===== config.mk =====
export PLATFORM = ihp-sg13g2
export DESIGN_NAME = hailstone_trace_monitor
export DESIGN_NICKNAME = d
export VERILOG_FILES = /design/src/rtl/hailstone_trace_monitor.sv
export SDC_FILE = /design/constraint.sdc
export NUM_CORES = 1
export LEC_CHECK = 0
export CAP_MARGIN = 40
export CORE_AREA = 25 25 204 207
export DETAILED_ROUTE_END_ITERATION = 8
export DIE_AREA = 0 0 229 232
export DONT_BUFFER_PORTS = 1
export HOLD_SLACK_MARGIN = 0.12
export PLACE_DENSITY = 0.81
export SYNTH_ARGS = -nofsm -noshare
export SYNTH_HDL_FRONTEND = slang
export SYNTH_SLANG_ARGS = --single-unit

===== constraint.sdc =====
create_clock -name clk -period 2.5 [get_ports clk]
set_input_delay 0 -clock clk [delete_from_list [all_inputs] [get_ports clk]]
set_output_delay 0 -clock clk [all_outputs]
set_load 0.01 [all_outputs]

===== src/rtl/hailstone_trace_monitor.sv =====
// rtl/hailstone_trace_monitor.sv - snoops RAM stores to one address and checks them against the Collatz rule
// Trace values are queued in a small FIFO; step count, peak and verdict flags are kept alongside.

module hailstone_trace_fifo #(
  parameter int WORD_SIZE  = 16,
  parameter int FIFO_DEPTH = 8
) (
  input  logic                 clk,
  input  logic                 reset,
  input  logic                 clear,
  input  logic [WORD_SIZE-1:0] s_tdata,
  input  logic                 s_tvalid,
  output logic                 s_tready,
  output logic [WORD_SIZE-1:0] m_tdata,
  output logic                 m_tvalid,
  input  logic                 m_tready
);

  localparam int PTR_W = $clog2(FIFO_DEPTH) + 1;
  localparam int IDX_W = PTR_W - 1;

  logic [WORD_SIZE-1:0] storage [FIFO_DEPTH];
  logic [PTR_W-1:0]     wr_ptr;
  logic [PTR_W-1:0]     rd_ptr;
  logic                 empty;
  logic                 full;
  logic                 do_push;
  logic                 do_pop;

  // Extra pointer MSB tells a full ring from an empty one when the indices match.
  assign empty    = (wr_ptr == rd_ptr);
  assign full     = (wr_ptr[IDX_W-1:0] == rd_ptr[IDX_W-1:0]) &&
                    (wr_ptr[PTR_W-1] != rd_ptr[PTR_W-1]);
  assign m_tvalid = !empty;
  assign m_tdata  = empty ? '0 : storage[rd_ptr[IDX_W-1:0]];
  assign do_pop   = m_tvalid && m_tready;
  assign s_tready = !full || do_pop;
  assign do_push  = s_tvalid && s_tready;

  always_ff @(posedge clk) begin
    if (do_push && !clear) begin
      storage[wr_ptr[IDX_W-1:0]] <= s_tdata;
    end
  end

  always_ff @(posedge clk or negedge reset) begin
    if (!reset) begin
      wr_ptr <= '0;
      rd_ptr <= '0;
    end else if (clear) begin
      wr_ptr <= '0;
      rd_ptr <= '0;
    end else begin
      if (do_push) begin
        wr_ptr <= wr_ptr + PTR_W'(1);
      end
      if (do_pop) begin
        rd_ptr <= rd_ptr + PTR_W'(1);
      end
    end
  end

endmodule

module hailstone_trace_monitor #(
  parameter int WORD_SIZE  = 16,
  parameter int ADDR_SIZE  = 8,
  parameter int WATCH_ADDR = 20,
  parameter int FIFO_DEPTH = 8,
  parameter int CNT_SIZE   = 16
) (
  input  logic                 clk,
  input  logic                 reset,
  input  logic                 clear,
  input  logic                 mem_we,
  input  logic [ADDR_SIZE-1:0] mem_addr,
  input  logic [WORD_SIZE-1:0] mem_wdata,
  output logic                 out_valid,
  input  logic                 out_ready,
  output logic [WORD_SIZE-1:0] out_data,
  output logic [CNT_SIZE-1:0]  step_count,
  output logic [WORD_SIZE-1:0] peak,
  output logic                 done,
  output logic                 error,
  output logic                 dropped
);

  localparam logic [1:0] S_IDLE  = 2'd0;
  localparam logic [1:0] S_TRACK = 2'd1;
  localparam logic [1:0] S_DONE  = 2'd2;
  localparam logic [1:0] S_ERROR = 2'd3;

  logic [1:0]           state;
  logic [WORD_SIZE-1:0] prev;
  logic [WORD_SIZE-1:0] expected;
  logic                 capture;
  logic                 push_req;
  logic                 fifo_tready;
  logic                 is_one;

  assign capture  = mem_we && (mem_addr == ADDR_SIZE'(WATCH_ADDR));
  assign push_req = capture && ((state == S_IDLE) || (state == S_TRACK));
  assign is_one   = (mem_wdata == WORD_SIZE'(1));

  // 3n+1 wraps at WORD_SIZE, matching what the CPU itself would compute.
  assign expected = prev[0] ? ((prev << 1) + prev + WORD_SIZE'(1)) : (prev >> 1);

  hailstone_trace_fifo #(
    .WORD_SIZE (WORD_SIZE),
    .FIFO_DEPTH(FIFO_DEPTH)
  ) u_fifo (
    .clk     (clk),
    .reset   (reset),
    .clear   (clear),
    .s_tdata (mem_wdata),
    .s_tvalid(push_req),
    .s_tready(fifo_tready),
    .m_tdata (out_data),
    .m_tvalid(out_valid),
    .m_tready(out_ready)
  );

  always_ff @(posedge clk or negedge reset) begin
    if (!reset) begin
      state      <= S_IDLE;
      prev       <= '0;
      step_count <= '0;
      peak       <= '0;
      done       <= 1'b0;
      error      <= 1'b0;
      dropped    <= 1'b0;
    end else if (clear) begin
      state      <= S_IDLE;
      prev       <= '0;
      step_count <= '0;
      peak       <= '0;
      done       <= 1'b0;
      error      <= 1'b0;
      dropped    <= 1'b0;
    end else begin
      if (push_req && !fifo_tready) begin
        dropped <= 1'b1;
      end
      if (capture) begin
        case (state)
          S_IDLE: begin
            prev <= mem_wdata;
            peak <= mem_wdata;
            if (is_one) begin
              state <= S_DONE;
              done  <= 1'b1;
            end else begin
              state <= S_TRACK;
            end
          end
          S_TRACK: begin
            if (mem_wdata == expected) begin
              prev <= mem_wdata;
              if (step_count != '1) begin
                step_count <= step_count + CNT_SIZE'(1);
              end
              if (mem_wdata > peak) begin
                peak <= mem_wdata;
              end
              if (is_one) begin
                state <= S_DONE;
                done  <= 1'b1;
              end
            end else begin
              error <= 1'b1;
              state <= S_ERROR;
            end
          end
          default: begin
          end
        endcase
      end
    end
  end

endmodule

===== ihp-sg13g2_excerpts/config.mk =====
# From ihp-sg13g2/config.mk (excerpt)
# A value set with ?= is a default, which the design's own settings replace.
export DONT_USE_CELLS += \
sg13g2_lgcp_1 \
sg13g2_sighold \
sg13g2_slgcp_1 \
sg13g2_dfrbp_2
export IO_PLACER_V ?= Metal2
export IO_PLACER_H ?= Metal3
export MIN_ROUTING_LAYER    ?= Metal2
export MAX_ROUTING_LAYER    ?= Metal5

===== ihp-sg13g2_excerpts/tech.lef =====
# From ihp-sg13g2/lef/sg13g2_tech.lef (excerpt)
LAYER Metal1
  TYPE ROUTING ;
  DIRECTION HORIZONTAL ;
  PITCH 0.42 ;
  WIDTH 0.16 ;
END Metal1
LAYER Metal2
  TYPE ROUTING ;
  DIRECTION VERTICAL ;
  PITCH 0.48 ;
  WIDTH 0.20 ;
END Metal2
LAYER Metal3
  TYPE ROUTING ;
  DIRECTION HORIZONTAL ;
  PITCH 0.42 ;
  WIDTH 0.20 ;
END Metal3
LAYER Metal4
  TYPE ROUTING ;
  DIRECTION VERTICAL ;
  PITCH 0.48 ;
  WIDTH 0.20 ;
END Metal4
LAYER Metal5
  TYPE ROUTING ;
  DIRECTION HORIZONTAL ;
  PITCH 0.42 ;
  WIDTH 0.20 ;
END Metal5
# From ihp-sg13g2/lef/sg13g2_stdcell.lef (excerpt)
SITE CoreSite
  CLASS CORE ;
  SIZE 0.48 BY 3.78 ;
END CoreSite

===== ihp-sg13g2_excerpts/setRC.tcl =====
# From ihp-sg13g2/setRC.tcl (excerpt)
# Resistance in kohm and capacitance in pF, per um of wire. Final timing uses extracted values instead.
set_layer_rc -layer Metal2 -resistance 2.53519E-03 -capacitance 1.69121E-04
set_layer_rc -layer Metal3 -resistance 1.54329E-03 -capacitance 1.82832E-04
set_layer_rc -layer Metal4 -resistance 6.31424E-04 -capacitance 1.66454E-04
set_layer_rc -layer Metal5 -resistance 6.84051E-04 -capacitance 8.57431E-05
set_wire_rc -signal -resistance 2.07259E-03 -capacitance 1.73072E-04
set_wire_rc -clock -resistance 2.48603E-03 -capacitance 1.44812E-04

===== ihp-sg13g2_excerpts/cells.lib =====
/* Excerpt of the cell library that the flow read, with its values unchanged. It holds, for a
   selection of cell families, the type with the most instances after synthesis of run 1. It also
   covers part of the worst setup path after synthesis of run 1. Some of that path's arcs have their
   delay table, in full. Where several tables fit an arc's edges, the slowest sets its delay; tables
   that set no delay on this path are left out. The other tables are samples, cut to their first
   index points. Everything else is left out. */
/* ihp-sg13g2/lib/sg13g2_stdcell_typ_1p20V_25C.lib */
library (sg13g2_stdcell_typ_1p20V_25C) {
  delay_model : table_lookup;
  capacitive_load_unit (1,pf);
  leakage_power_unit : "1pW";
  time_unit : "1ns";
  voltage_unit : "1V";
  input_threshold_pct_fall : 50;
  input_threshold_pct_rise : 50;
  nom_temperature : 25;
  nom_voltage : 1.2;
  output_threshold_pct_fall : 50;
  output_threshold_pct_rise : 50;
  slew_lower_threshold_pct_fall : 20;
  slew_lower_threshold_pct_rise : 20;
  slew_upper_threshold_pct_fall : 80;
  slew_upper_threshold_pct_rise : 80;
  operating_conditions (sg13g2_stdcell_typ_1p20V_25C) {
    process : 1;
    temperature : 25;
    voltage : 1.2;
  }
  lu_table_template (TIMING_DELAY_7x7ds1) {
    variable_1 : input_net_transition;
    variable_2 : total_output_net_capacitance;
  }
  power_lut_template (passive_POWER_7x1ds1) {
    variable_1 : input_transition_time;
  }
  cell (sg13g2_a221oi_1) {
    area : 14.5152;
    pin (Y) {
      direction : "output";
      function : "!((A1*A2)+(B1*B2)+C1)";
      timing () {
        related_pin : "A2";
        timing_sense : negative_unate;
        timing_type : combinational;
        when : "(A1 * B1 * !B2 * !C1)";
        cell_rise (TIMING_DELAY_7x7ds1) {
          index_1 ("0.0186, 0.0966, 0.174, 0.3294, 0.6408, 1.263, 2.5074");
          index_2 ("0.001, 0.0234, 0.039, 0.0648, 0.108, 0.18, 0.3");
          values ( \
            "0.118621, 0.318279, 0.455509, 0.682144, 1.06126, 1.69295, 2.74547", \
            "0.148888, 0.349803, 0.48724, 0.714417, 1.09371, 1.72585, 2.77782", \
            "0.16945, 0.373222, 0.510878, 0.738071, 1.11769, 1.74922, 2.80309", \
            "0.200227, 0.415539, 0.554807, 0.782205, 1.16219, 1.79458, 2.84683", \
            "0.241427, 0.486626, 0.633852, 0.867223, 1.24912, 1.88153, 2.93511", \
            "0.2868, 0.592015, 0.759565, 1.01333, 1.41199, 2.05194, 3.10514", \
            "0.339234, 0.742133, 0.949066, 1.24206, 1.68704, 2.36914, 3.44898" \
          );
        }
      }
    }
    pin (A1) {
      direction : "input";
      capacitance : 0.00296655;
    }
    pin (A2) {
      direction : "input";
      capacitance : 0.00300247;
    }
    pin (B1) {
      direction : "input";
      capacitance : 0.00292453;
    }
    pin (B2) {
      direction : "input";
      capacitance : 0.00302059;
    }
    pin (C1) {
      direction : "input";
      capacitance : 0.0028559;
    }
  }
  cell (sg13g2_dfrbpq_1) {
    area : 48.9888;
    cell_leakage_power : 510.516;
    pin (Q) {
      direction : "output";
      function : "IQ";
    }
    pin (CLK) {
      direction : "input";
      capacitance : 0.00276968;
      internal_power () {
        rise_power (passive_POWER_7x1ds1) {
          index_1 ("0.0186, 0.0966");
          values ( \
            "0.0110468, 0.0106605" \
          );
        }
      }
    }
    pin (D) {
      direction : "input";
      capacitance : 0.00141962;
    }
    pin (RESET_B) {
      direction : "input";
      capacitance : 0.00508666;
    }
    ff (IQ,IQN) {
      clear : "RESET_B'";
      clocked_on : "CLK";
      next_state : "D";
    }
  }
  cell (sg13g2_nand2_1) {
    area : 7.2576;
    cell_leakage_power : 81.2456;
    pin (Y) {
      direction : "output";
      function : "!(A*B)";
    }
    pin (A) {
      direction : "input";
      capacitance : 0.00288593;
    }
    pin (B) {
      direction : "input";
      capacitance : 0.00297812;
    }
  }
  cell (sg13g2_o21ai_1) {
    area : 9.072;
    cell_leakage_power : 126.64;
    pin (Y) {
      direction : "output";
      function : "!((A1+A2)*B1)";
      timing () {
        related_pin : "A1";
        timing_sense : negative_unate;
        timing_type : combinational;
        cell_fall (TIMING_DELAY_7x7ds1) {
          index_1 ("0.0186, 0.0966, 0.174, 0.3294, 0.6408, 1.263, 2.5074");
          index_2 ("0.001, 0.0234, 0.039, 0.0648, 0.108, 0.18, 0.3");
          values ( \
            "0.0463427, 0.141384, 0.206096, 0.312835, 0.491527, 0.788969, 1.28459", \
            "0.0732122, 0.176555, 0.241735, 0.348663, 0.527427, 0.824863, 1.32033", \
            "0.089886, 0.206298, 0.274053, 0.382101, 0.560917, 0.858647, 1.35448", \
            "0.11147, 0.254549, 0.329951, 0.444608, 0.626838, 0.925009, 1.42063", \
            "0.137592, 0.328458, 0.419869, 0.550991, 0.749079, 1.05726, 1.55546", \
            "0.166737, 0.433131, 0.552685, 0.716619, 0.949946, 1.29328, 1.81636", \
            "0.199399, 0.565233, 0.732938, 0.954609, 1.25187, 1.66783, 2.264" \
          );
        }
      }
    }
    pin (A1) {
      direction : "input";
      capacitance : 0.00337155;
    }
    pin (A2) {
      direction : "input";
      capacitance : 0.0033406;
    }
    pin (B1) {
      direction : "input";
      capacitance : 0.00320963;
    }
  }
}

======== Cells and area after synthesis of run 1, for the excerpt's cell types ========
cells by type
  library cell      number  total area (um2)
  dfrbpq_1          189     9258.9
  o21ai_1           116     1052.4
  nand2_1           111     805.6
  a221oi_1          12      174.2
  other types (31)  698     8487.2
  all cells         1126    19778.2

======== Cell delays on the worst setup path before layout of run 1 ========
OpenSTA, ideal clock, no wires.
launch
  kind .................................... register to register
  clock arrival at the launching flip-flop .. 0.0000 ns
arcs
  library cell  pins      edge in and out  input slew (ns)  fanout  output load (pF)  cell delay (ns)  arrival at the output (ns)
  dfrbpq_1      CLK -> Q  rise -> fall     0.0000           3       0.0220            0.1968           0.1968
  buf_16        A -> X    fall -> fall     0.0748           10      0.0334            0.0956           0.2924
  o21ai_1       A1 -> Y   fall -> rise     0.0241           2       0.0066            0.1083           0.4007
  o21ai_1       A2 -> Y   rise -> fall     0.1016           1       0.0030            0.0727           0.4734
  a221oi_1      A2 -> Y   fall -> rise     0.0401           2       0.0057            0.1692           0.6427
  o21ai_1       A1 -> Y   rise -> fall     0.1407           4       0.0164            0.1587           0.8014
  o21ai_1       A2 -> Y   fall -> rise     0.1228           1       0.0026            0.1066           0.9080
  and4_1        D -> X    rise -> rise     0.0779           2       0.0059            0.1791           1.0871
  nand4_1       A -> Y    rise -> fall     0.0503           3       0.0084            0.1277           1.2148
  a221oi_1      A1 -> Y   fall -> rise     0.1339           4       0.0129            0.2527           1.4675
  o21ai_1       A2 -> Y   rise -> fall     0.2284           1       0.0036            0.0957           1.5632
  buf_4         A -> X    fall -> fall     0.0576           7       0.0468            0.1131           1.6763
  buf_16        A -> X    fall -> fall     0.0505           10      0.0500            0.0871           1.7633
  mux2_1        S -> X    fall -> rise     0.0263           1       0.0014            0.1201           1.8834
end of the path
  data arrival time ....................... 1.8834 ns
  required time ........................... 2.3819 ns
  slack ................................... 0.4984 ns

==> results of run 1 <==
-- sequential cells by signal, summed over array words and instances, names as in the netlist --
signal          flops
u_fifo.storage    128
peak               16
prev               16
step_count         16
u_fifo.rd_ptr       4
u_fifo.wr_ptr       4
state               2
done                1
dropped             1
error               1
-- cell type report --
class                   count  area [sq um]  share of cell area (%)
multi-input cells         793          9320                    40.8
clock buffers              49          1500                    6.58
repair buffers            181          1650                    7.21
flip-flops and latches    189          9260                    40.5
inverters                  31           169                   0.739
clock inverters             3          16.3                  0.0715
tie cells                 128           929                    4.07
-- synthesized netlist by cell type, types with 16 or more instances --
library cell	n	area (sq um)
nand3_1	29	263
xnor2_1	29	421
buf_1	84	610
inv_1	31	169
nand2b_1	24	218
buf_2	16	145
o21ai_1	116	1050
mux2_1	100	1810
xor2_1	22	319
nor2_1	83	602
nand2_1	111	806
mux4_1	32	1220
and2_1	23	209
dfrbpq_1	189	9260
nor2b_1	74	671
a21oi_1	41	372
-- how the worst max path moves through the flow --
stage | from | end | slack, ps | cells past startpoint
after floorplan | prev[1]$_DFFE_PN0P_ | prev[12]$_DFFE_PN0P_ | 500 | 13
after global placement | prev[9]$_DFFE_PN0P_ | peak[2]$_DFFE_PN0P_ | 160 | 12
after detailed placement | prev[6]$_DFFE_PN0P_ | peak[6]$_DFFE_PN0P_ | 110 | 11
after CTS | mem_addr[1] | u_fifo.storage[7][9]$_DFFE_PP_ | 80 | 11
after global routing | prev[9]$_DFFE_PN0P_ | peak[6]$_DFFE_PN0P_ | -30 | 13
final | prev[9]$_DFFE_PN0P_ | peak[15]$_DFFE_PN0P_ | 90 | 14
-- per-layer routing --
layer | routed length (um) | vias to the layer above
Metal5 | 33 | -
Metal3 | 17000 | 333
Metal1 | - | 4418
Metal4 | 2180 | 6
Metal2 | 21500 | 4165
-- through the flow --
step           util [%]  worst slack, ps  TNS, ps  instances  instance area (sq um)
2_1_floorplan         -              498        0       1253                  20700
3_3_place_gp       64.5              157        0       1245                  20500
3_5_place_dp       64.5              113        0       1245                  20500
4_1_cts            70.9             78.7        0       1327                  22500
5_1_grt            72.0            -25.8     -166       1374                  22800
6_report           72.0             90.8        0       1374                  22800
-- power breakdown --
group | total, W | internal (W) | switching, W
logic | 0.000211 | 0.0000763 | 0.000135
registers | 0.00411 | 0.00410 | 0.00000387
clock network | 0.00285 | 0.00190 | 0.000943
total | 0.00717 | 0.00608 | 0.00108
-- cells by family (layout without fill, tap and decap cells) --
group / count (synthesis) / after routing / share of synthesized area, %
DFF: 189 / 189 / 46.8
other: 1 / 128 / 0.0367
and+or+nand+nor: 409 / 409 / 17.8
AOI/OAI and AO/OA: 195 / 195 / 9.63
xor gates and xnor gates: 51 / 51 / 3.74
buffers and inverters: 143 / 264 / 6.02
muxes: 138 / 138 / 15.9
-- worst register-to-register path, stage delays in order (launching register included) --
cell	delay [ps]
dfrbpq_1	230
buf_2	140
o21ai_1	80
nand3_1	160
a221oi_1	210
a221oi_1	190
o21ai_1	170
a21oi_1	90
a21oi_1	140
nand2_1	200
a22oi_1	170
buf_8	120
buf_1	70
buf_1	120
mux2_1	180
-- timing repair --
action / CTS / global route
hold buffers: 30 / 0
endpoints found under the setup margin: 0 / 39
hold endpoints to repair: 250 / 0
setup buffers: 0 / 14
==> metrics, run 1 <==
power after layout around 0.0072 W; WL/cell slightly below 30 um; largest net degree at the start of global routing 94; predominant post-synthesis flop cell dfrbpq_1; worst vdd ir approximately 6500 uV; Syn Area/Cell ~18 sq um; initial antenna violation count 0; TritonRoute pass-1 iters 5; initial core utilization ~62%; Hold Path End u_fifo.storage[2][13]$_DFFE_PP_; post-layout net count 1402; Final HPWL DP ~28000 um; Mapped Area roughly 0.020 sq mm; port buffer count 0; DRC viols 0; Worst Hold Class in -> reg; Core Area 0.0317 sq mm; worst reg-to-reg path cell count 14; worst path cell trace buf_2, o21ai_1, nand3_1, a221oi_1, a221oi_1, o21ai_1, a21oi_1, a21oi_1, nand2_1, a22oi_1, buf_8, buf_1, buf_1, mux2_1; GRT Metal2 Usage between 20 and 25%; first-pass GRT wire length ~60000 um; die span in x around 230 um; Worst Path Buf+Inv 4; number of I/O pins 81; Final Wtd Congestion between 0.5 and 0.6; most frequent cells in the layout 189 x dfrbpq_1, 137 x buf_1, 128 x tiehi; Max-slew headroom a little over four fifths; Slew @ Worst Pin ~420 ps; Layout Skew roughly 17 ps; CTS root buf buf_8; max incr delay on CP about 230 ps; grt Metal4 use 0.432%; global routing usage on Metal3 around 15%; Reg-to-Reg Start prev[9]$_DFFE_PN0P_; GRT Max-Usage Layer Metal2; CP top delay family compound AO/OA/AOI/OAI gates; Final Hold Vio Count 0; slowest cell on the critical path dfrbpq_1; vias in the first global route about 8600; Fmax achieved 0.415 GHz; vias per cell around 6.5; total wire length around 41000 um; Seq/Total Area, Yosys between 40% and 50%; Seq cells post-synth about 190; Tapcells 0; worst hold slack 158 ps; Slew Limit Fails 0; worst reg-to-reg setup slack between 90 and 100 ps; via count 8922; # rows 47; Hold Path Depth 5; Die H about 230 um; Filler Cell Count around 1300; Leak about 720 nW; DRT iter0 DRCs ~510; Area growth syn-to-layout 15.5%; hold_sp mem_addr[0]; crit path kind reg -> reg; synth unique cells 35; H-Tree Depth 5; DRT antenna net count 0; RR Endpoint peak[15]$_DFFE_PN0P_; RSZ-0062 raised after global routing yes; Max-Cap Viols 0; Die ar. about 0.053 sq mm; Reg clk slew, reported paths ~30 ps; failing checks max-fanout violations; Setup crit end kind flip-flop; Worst EP arrival ~2700 ps; share of layout cells above drive strength 1 5.24%; CTS tree done; Longest Clk Path Bufs 3; gr usage total under 10%; PD cells roughly 310 mW/mm^2; fin crit period approximately 2400 ps; GRT overflow 0; worst skew pair latency about 380 ps; Num CTS Buffers 49; Synth Instances 1126; critical path startpoint category flip-flop; max-fanout violation count 1; CTS resizes 0; Critical Path RT 2760 ps; commonest non-fill, non-tap cell in the layout dfrbpq_1; YS warnings 1; status finished with violations; Crit Path Max Fanout 7; number of inserted diodes 0; crit share post-route between 90% and 100%; # clock sinks 189; endpoints failing setup 0
Note: power is estimated with default switching activity, not from simulation.
==> run 2, diff against run 1 <==
==> constraint.sdc (replaced) <==
create_clock -name clk -period 2.5 [get_ports clk]
set_input_delay 0 -clock clk [delete_from_list [all_inputs] [get_ports clk]]
set_output_delay 0 -clock clk [all_outputs]
set_load 0.02 [all_outputs]
==> run 2 against run 1 <==
The flow still finishes with violations (max-fanout violations). First-iteration DRC count fell by 2.4%. Die area unchanged. Critical path depth shrank 3. Total power barely moved. Non-clock buffer count is 11 lower. Global-route usage rose by 0.11 points. Worst setup slack improved by 33 ps. Hold slack improved by 50 ps. Combinational power about the same. Final cell count shrank 0.80%. Core utilization shrank 0.30 points. Register-to-register slack better by 30 ps. Critical endpoint is now step_count[2]$_DFFE_PN0P_.
==> metrics, run 2 (synthesized netlist as in run 1, its figures left out) <==
status finished with violations; failing checks max-fanout violations; worst vdd ir 13900 uV (+110%); # clock sinks 189 (unchanged); endpoints failing setup 0 (unchanged); TritonRoute pass-1 iters 5 (unchanged); crit path kind reg -> reg; initial core utilization 62.3% (unchanged); PD cells 315 mW/mm^2 (+0.45%); worst path cell trace and2_1, a22oi_1, nand2_1, a221oi_1, and4_1, and4_1, and3_1, and3_1, buf_1, and4_1, mux2_1; via count 8801 (-1.4%); Critical Path RT 2770 ps (about the same); max reg flops 128 (unchanged); first-pass GRT wire length 60500 um (+1.1%); Fmax achieved 0.421 GHz (+1.4%); setup TNS 0 ps (unchanged); Slew @ Worst Pin 427 ps (+7.18 ps); Longest Clk Path Bufs 3 (unchanged); largest net degree at the start of global routing 94 (unchanged); GRT overflow 0 (unchanged); max-fanout violation count 1 (unchanged); Num CTS Buffers 49 (unchanged); Reg clk slew, reported paths 30 ps (about the same); share of layout cells above drive strength 1 5.36% (+0.12 points); Layout Skew 28.5 ps (+11.4 ps); Leak 710 nW (-1.3%); DRT antenna net count 0 (unchanged); Metal4 WL 1770 um (-19%); Max-Cap Viols 0 (unchanged); Final HPWL DP 28500 um (+1.2%); Metal2 Wirelength 21500 um (-0.23%); Die ar. 0.0531 sq mm (unchanged); Crit Path Max Fanout 8 (+1); DRC viols 0 (unchanged); WL/cell 29.8 um (+0.49%); Max Used Layer Metal5; CTS tree done; Slew Limit Fails 0 (unchanged); DRT iter0 DRCs 495 (-2.4%); Die H 232 um (unchanged); fin crit period 2380 ps (-33.4 ps); worst skew pair latency 390 ps (about the same); cell mode on critical path and4_1; routed wl Metal3 17400 um (+2.1%); initial antenna violation count 0 (unchanged); Setup crit end kind flip-flop; Worst Hold Class in -> reg; commonest non-fill, non-tap cell in the layout dfrbpq_1; Final Hold Vio Count 0 (unchanged); vias in the first global route 8704 (+1.8%); number of inserted diodes 0 (unchanged); H-Tree Depth 5 (unchanged); die span in x 229 um (unchanged); power after layout 0.00717 W (about the same); total wire length 40600 um (-0.31%); max incr delay on CP 250 ps (+20 ps); CTS root buf buf_8; number of I/O pins 81 (unchanged); port buffer count 0 (unchanged); gr usage total 9.73% (+0.11 points); Worst EP arrival 2640 ps (-30 ps); vias per cell 6.46 (-0.56%); crit share post-route 95.0% (-1.3 points); Filler Cell Count 1368 (+5.5%); # rows 47 (unchanged); most frequent cells in the layout 189 x dfrbpq_1, 129 x buf_1, 128 x tiehi; post-layout net count 1391 (-0.78%); Max-slew headroom 83.0% (-0.29 points); Area growth syn-to-layout 15.0%; Core Area 0.0317 sq mm (unchanged); slowest cell on the critical path a22oi_1; Tapcells 0 (unchanged); Final Wtd Congestion 0.517 (+0.88%); critical path startpoint category flip-flop
[run 2: per-layer routing]
| layer | vias to the layer above | GRT usage, % |
|---|---|---|
| Metal1 | 4406 | - |
| Metal2 | 4104 | 24.1 |
| Metal3 | 287 | 15.2 |
| Metal4 | 4 | 0.391 |
| Metal5 | - | 0 |
[run 2: critical path, delay by kind of cell, from the launching register on]
family | cells | cell delay, ps
flops | 1 | 220
compound gates | 2 | 450
mux | 1 | 160
simple gates | 7 | 1260
buf+inv | 1 | 190
[run 2: what timing repair did]
action                                 in CTS  in global routing
setup buffers                               0                  8
setup endpoints to repair                   0                 44
endpoints found under the hold margin     250                  0
resized for setup                           0                  3
hold buffers                               26                  0
[run 2: layout make-up]
| class | count | area, sq um | share of cell area, % |
|---|---|---|---|
| clock buffers | 49 | 1500 | 6.61 |
| flip-flops and latches | 189 | 9260 | 40.7 |
| multi-input cells | 793 | 9320 | 41.0 |
| clock inverters | 3 | 16.3 | 0.0718 |
| tie cells | 128 | 929 | 4.08 |
| inverters | 31 | 169 | 0.742 |
| repair buffers | 170 | 1550 | 6.82 |
[run 2: power by group]
group | internal [W] | switching (W)
Sequential | 0.00410 | 0.00000400
Clock | 0.00190 | 0.000946
Combinational | 0.0000748 | 0.000134
Total | 0.00608 | 0.00108
[run 2: final timing paths]
path,depth (start not counted),slack (ps),end,from
setup / recovery,11,120,step_count[2]$_DFFE_PN0P_,prev[3]$_DFFE_PN0P_
hold / removal,2,210,u_fifo.storage[1][9]$_DFFE_PP_,mem_wdata[9]
setup reg to reg,11,120,step_count[2]$_DFFE_PN0P_,prev[3]$_DFFE_PN0P_
hold reg to reg,2,280,u_fifo.storage[6][8]$_DFFE_PP_,u_fifo.storage[6][8]$_DFFE_PP_
max in group asynchronous,5,1350,peak[5]$_DFFE_PN0P_,reset
min in group asynchronous,2,320,u_fifo.wr_ptr[3]$_DFFE_PN0P_,reset
[run 2: through the flow]
| step | hold WS, ps | util (%) | worst slack, ps | cells | instance area, sq um |
|---|---|---|---|---|---|
| floorplan | 97.0 | - | 498 | 1253 | 20700 |
| global placement | 104 | 64.5 | 167 | 1244 | 20500 |
| detailed placement | 102 | 64.5 | 86.6 | 1244 | 20500 |
| CTS | 212 | 70.7 | 63.3 | 1322 | 22400 |
| global route | 132 | 71.7 | -0.322 | 1363 | 22800 |
| finish | 208 | 71.7 | 124 | 1363 | 22800 |
==> run 3, diff against run 2 <==
--- a/config.mk
+++ b/config.mk
@@ -5,10 +5,11 @@
 export SDC_FILE = /design/constraint.sdc
 export NUM_CORES = 1
 export LEC_CHECK = 0
+export ABC_CLOCK_PERIOD_IN_PS = 2500
 export CAP_MARGIN = 40
-export CORE_AREA = 25 25 204 207
+export CORE_AREA = 25 25 188 224
 export DETAILED_ROUTE_END_ITERATION = 8
-export DIE_AREA = 0 0 229 232
+export DIE_AREA = 0 0 213 249
 export DONT_BUFFER_PORTS = 1
 export HOLD_SLACK_MARGIN = 0.12
 export PLACE_DENSITY = 0.81
==> run 3 against run 2 <==
The flow still finishes with violations (max-fanout violations). Critical path type unchanged. Highest routed layer unchanged. Critical endpoint is now prev[3]$_DFFE_PN0P_. Core utilization decreased by 0.23 points. Via count increased by 1.7%. Register-to-register slack about the same.
==> metrics, run 3 (synthesized netlist as in run 1, its figures left out) <==
commonest non-fill, non-tap cell in the layout dfrbpq_1; area of the multi-input gates 0.00932 sq mm (unchanged); CP top delay family compound AO/OA/AOI/OAI gates; Fmax achieved 0.423 GHz (+0.41%); vias per cell 6.54 (+1.3%); most frequent cells in the layout 189 x dfrbpq_1, 131 x buf_1, 128 x tiehi; post-layout net count 1396 (+0.36%); Worst Hold Class in -> reg; GRT overflow 0 (unchanged); fin crit period 2370 ps (-9.70 ps); H-Tree Depth 5 (unchanged); Slew @ Worst Pin 449 ps (+21.8 ps); Layout Skew 5.71 ps (-22.7 ps); hold_sp mem_wdata[15]; crit share post-route 94.6% (-0.39 points); Core Area 0.0319 sq mm (+0.53%); failing checks max-fanout violations; Worst Path Buf+Inv 2 (+1); TritonRoute pass-1 iters 5 (unchanged); max incr delay on CP 260 ps (about the same); number of I/O pins 81 (unchanged); power after layout 0.00717 W (about the same); crit path kind reg -> reg; # clock sinks 189 (unchanged); Reg clk slew, reported paths 30 ps (about the same); Longest Clk Path Bufs 3 (unchanged); Final HPWL DP 28400 um (-0.57%); largest net degree at the start of global routing 94 (unchanged); initial core utilization 62.0% (-0.33 points); Max-Cap Viols 0 (unchanged); total wire length 40800 um (+0.51%); worst vdd ir 4420 uV (-68%); Hold Path Depth 6 (+4); gr usage total 9.71% (-0.018 points); Max-slew headroom 82.1% (-0.87 points); cell mode on critical path o21ai_1; Critical Path RT 2760 ps (about the same); Setup crit end kind flip-flop; Metal2 Wirelength 21400 um (-0.12%); Worst EP arrival 2620 ps (-20 ps); initial antenna violation count 0 (unchanged); via count 8948 (+1.7%); Cells after DPL 1245 (+0.080%); max-fanout violation count 1 (unchanged); # rows 52 (+11%); Hold Path End peak[14]$_DFFE_PN0P_; port buffer count 0 (unchanged); Slew Limit Fails 0 (unchanged); worst path cell trace o21ai_1, o21ai_1, a221oi_1, o21ai_1, o21ai_1, and4_1, nand4_1, a221oi_1, o21ai_1, buf_2, buf_4, mux2_2; worst reg-to-reg setup slack 130 ps (about the same); Non-Filler Instances 1368 (+0.37%); routed wl Metal3 16700 um (-4.2%); Die H 249 um (+7.3%); PD cells 314 mW/mm^2 (-0.24%); CTS tree done; vias in the first global route 8535 (-1.9%); first-pass GRT wire length 59900 um (-1.0%); slowest cell on the critical path a221oi_1; Tapcells 0 (unchanged); worst skew pair latency 380 ps (about the same); DRT antenna net count 0 (unchanged); max reg flops 128 (unchanged); worst hold slack 193 ps (-14.4 ps); Crit Path Max Fanout 8 (unchanged); DRT iter0 DRCs 837 (+69%); CTS root buf buf_8; Reg-to-Reg Start prev[1]$_DFFE_PN0P_; Final Wtd Congestion 0.569 (+10%); die span in x 213 um (-7.0%); Final Hold Vio Count 0 (unchanged); worst reg-to-reg path cell count 12 (+1); Filler Cell Count 1380 (+0.88%); status finished with violations; Die ar. 0.0530 sq mm (-0.17%); RR Endpoint prev[3]$_DFFE_PN0P_; WL/cell 29.9 um (+0.15%); critical path startpoint category flip-flop; DRC viols 0 (unchanged); Num CTS Buffers 49 (unchanged); number of inserted diodes 0 (unchanged); Leak 717 nW (+0.95%); endpoints failing setup 0 (unchanged); Area growth syn-to-layout 15.3%; share of layout cells above drive strength 1 5.19% (-0.17 points); register area 0.00926 sq mm (unchanged); Metal4 WL 2690 um (+52%)
==> run 3: changes by cell type in the layout (fill, tap and decap cells not counted), sizes merged <==
cell         before  now
dlygate4sd3      26   30
dlygate4sd2       0    1
==> run 3: area by class of cell <==
type                    instances  share of cell area, %
clock inverters                 3                 0.0716
clock buffers                  49                   6.60
flip-flops and latches        189                   40.6
multi-input cells             793                   40.9
inverters                      31                  0.740
repair buffers                175                   7.01
tie cells                     128                   4.07
==> run 3: metrics by stage <==
stage / instance area (sq um) / utilization [%] / setup TNS, ps / setup slack [ps]
after floorplan: 20700 / - / 0 / 498
after global placement: 20500 / 64.2 / 0 / 250
after detailed placement: 20500 / 64.2 / 0 / 185
after CTS: 22500 / 70.5 / 0 / 16.6
after global routing: 22800 / 71.5 / -7.05 / -7.05
final: 22800 / 71.5 / 0 / 134
==> run 3: worst reg2reg max path: stages, from the launching register on <==
cell and delay (ps):
dfrbpq_1 240, o21ai_1 150, o21ai_1 90, a221oi_1 260, o21ai_1 250, o21ai_1 150
and4_1 220, nand4_1 160, a221oi_1 230, o21ai_1 90, buf_2 130, buf_4 130
mux2_2 150
==> run 3: per-layer routing <==
layer	track usage [%]	share of wire (%)	vias up
Metal5	0	0.10	-
Metal4	0.579	6.6	4
Metal3	14.2	41	415
Metal2	25.4	53	4116
Metal1	-	-	4413
==> run 3: timing repair <==
item / 4_1_cts / 5_1_grt
endpoints found under the setup margin: 0 / 17
setup buffers: 0 / 6
hold buffers: 29 / 2
gates resized for setup: 0 / 2
hold endpoints to repair: 250 / 1
==> run 3: power by group <==
group          internal [W]  switching (W)  total [W]
clock               0.00190       0.000941    0.00284
sequential          0.00410     0.00000386    0.00411
combinational     0.0000768       0.000135   0.000212
==> run 3: worst max-delay path by stage <==
stage,from,endpoint,slack (ps),depth (start not counted)
after global placement,prev[2]$_DFFE_PN0P_,peak[2]$_DFFE_PN0P_,250,14
final,prev[1]$_DFFE_PN0P_,prev[3]$_DFFE_PN0P_,130,12
after global routing,prev[8]$_DFFE_PN0P_,peak[7]$_DFFE_PN0P_,-7,12
after CTS,clear,u_fifo.storage[2][6]$_DFFE_PP_,20,8
after detailed placement,prev[0]$_DFFE_PN0P_,prev[3]$_DFFE_PN0P_,190,13
after floorplan,prev[1]$_DFFE_PN0P_,prev[12]$_DFFE_PN0P_,500,13
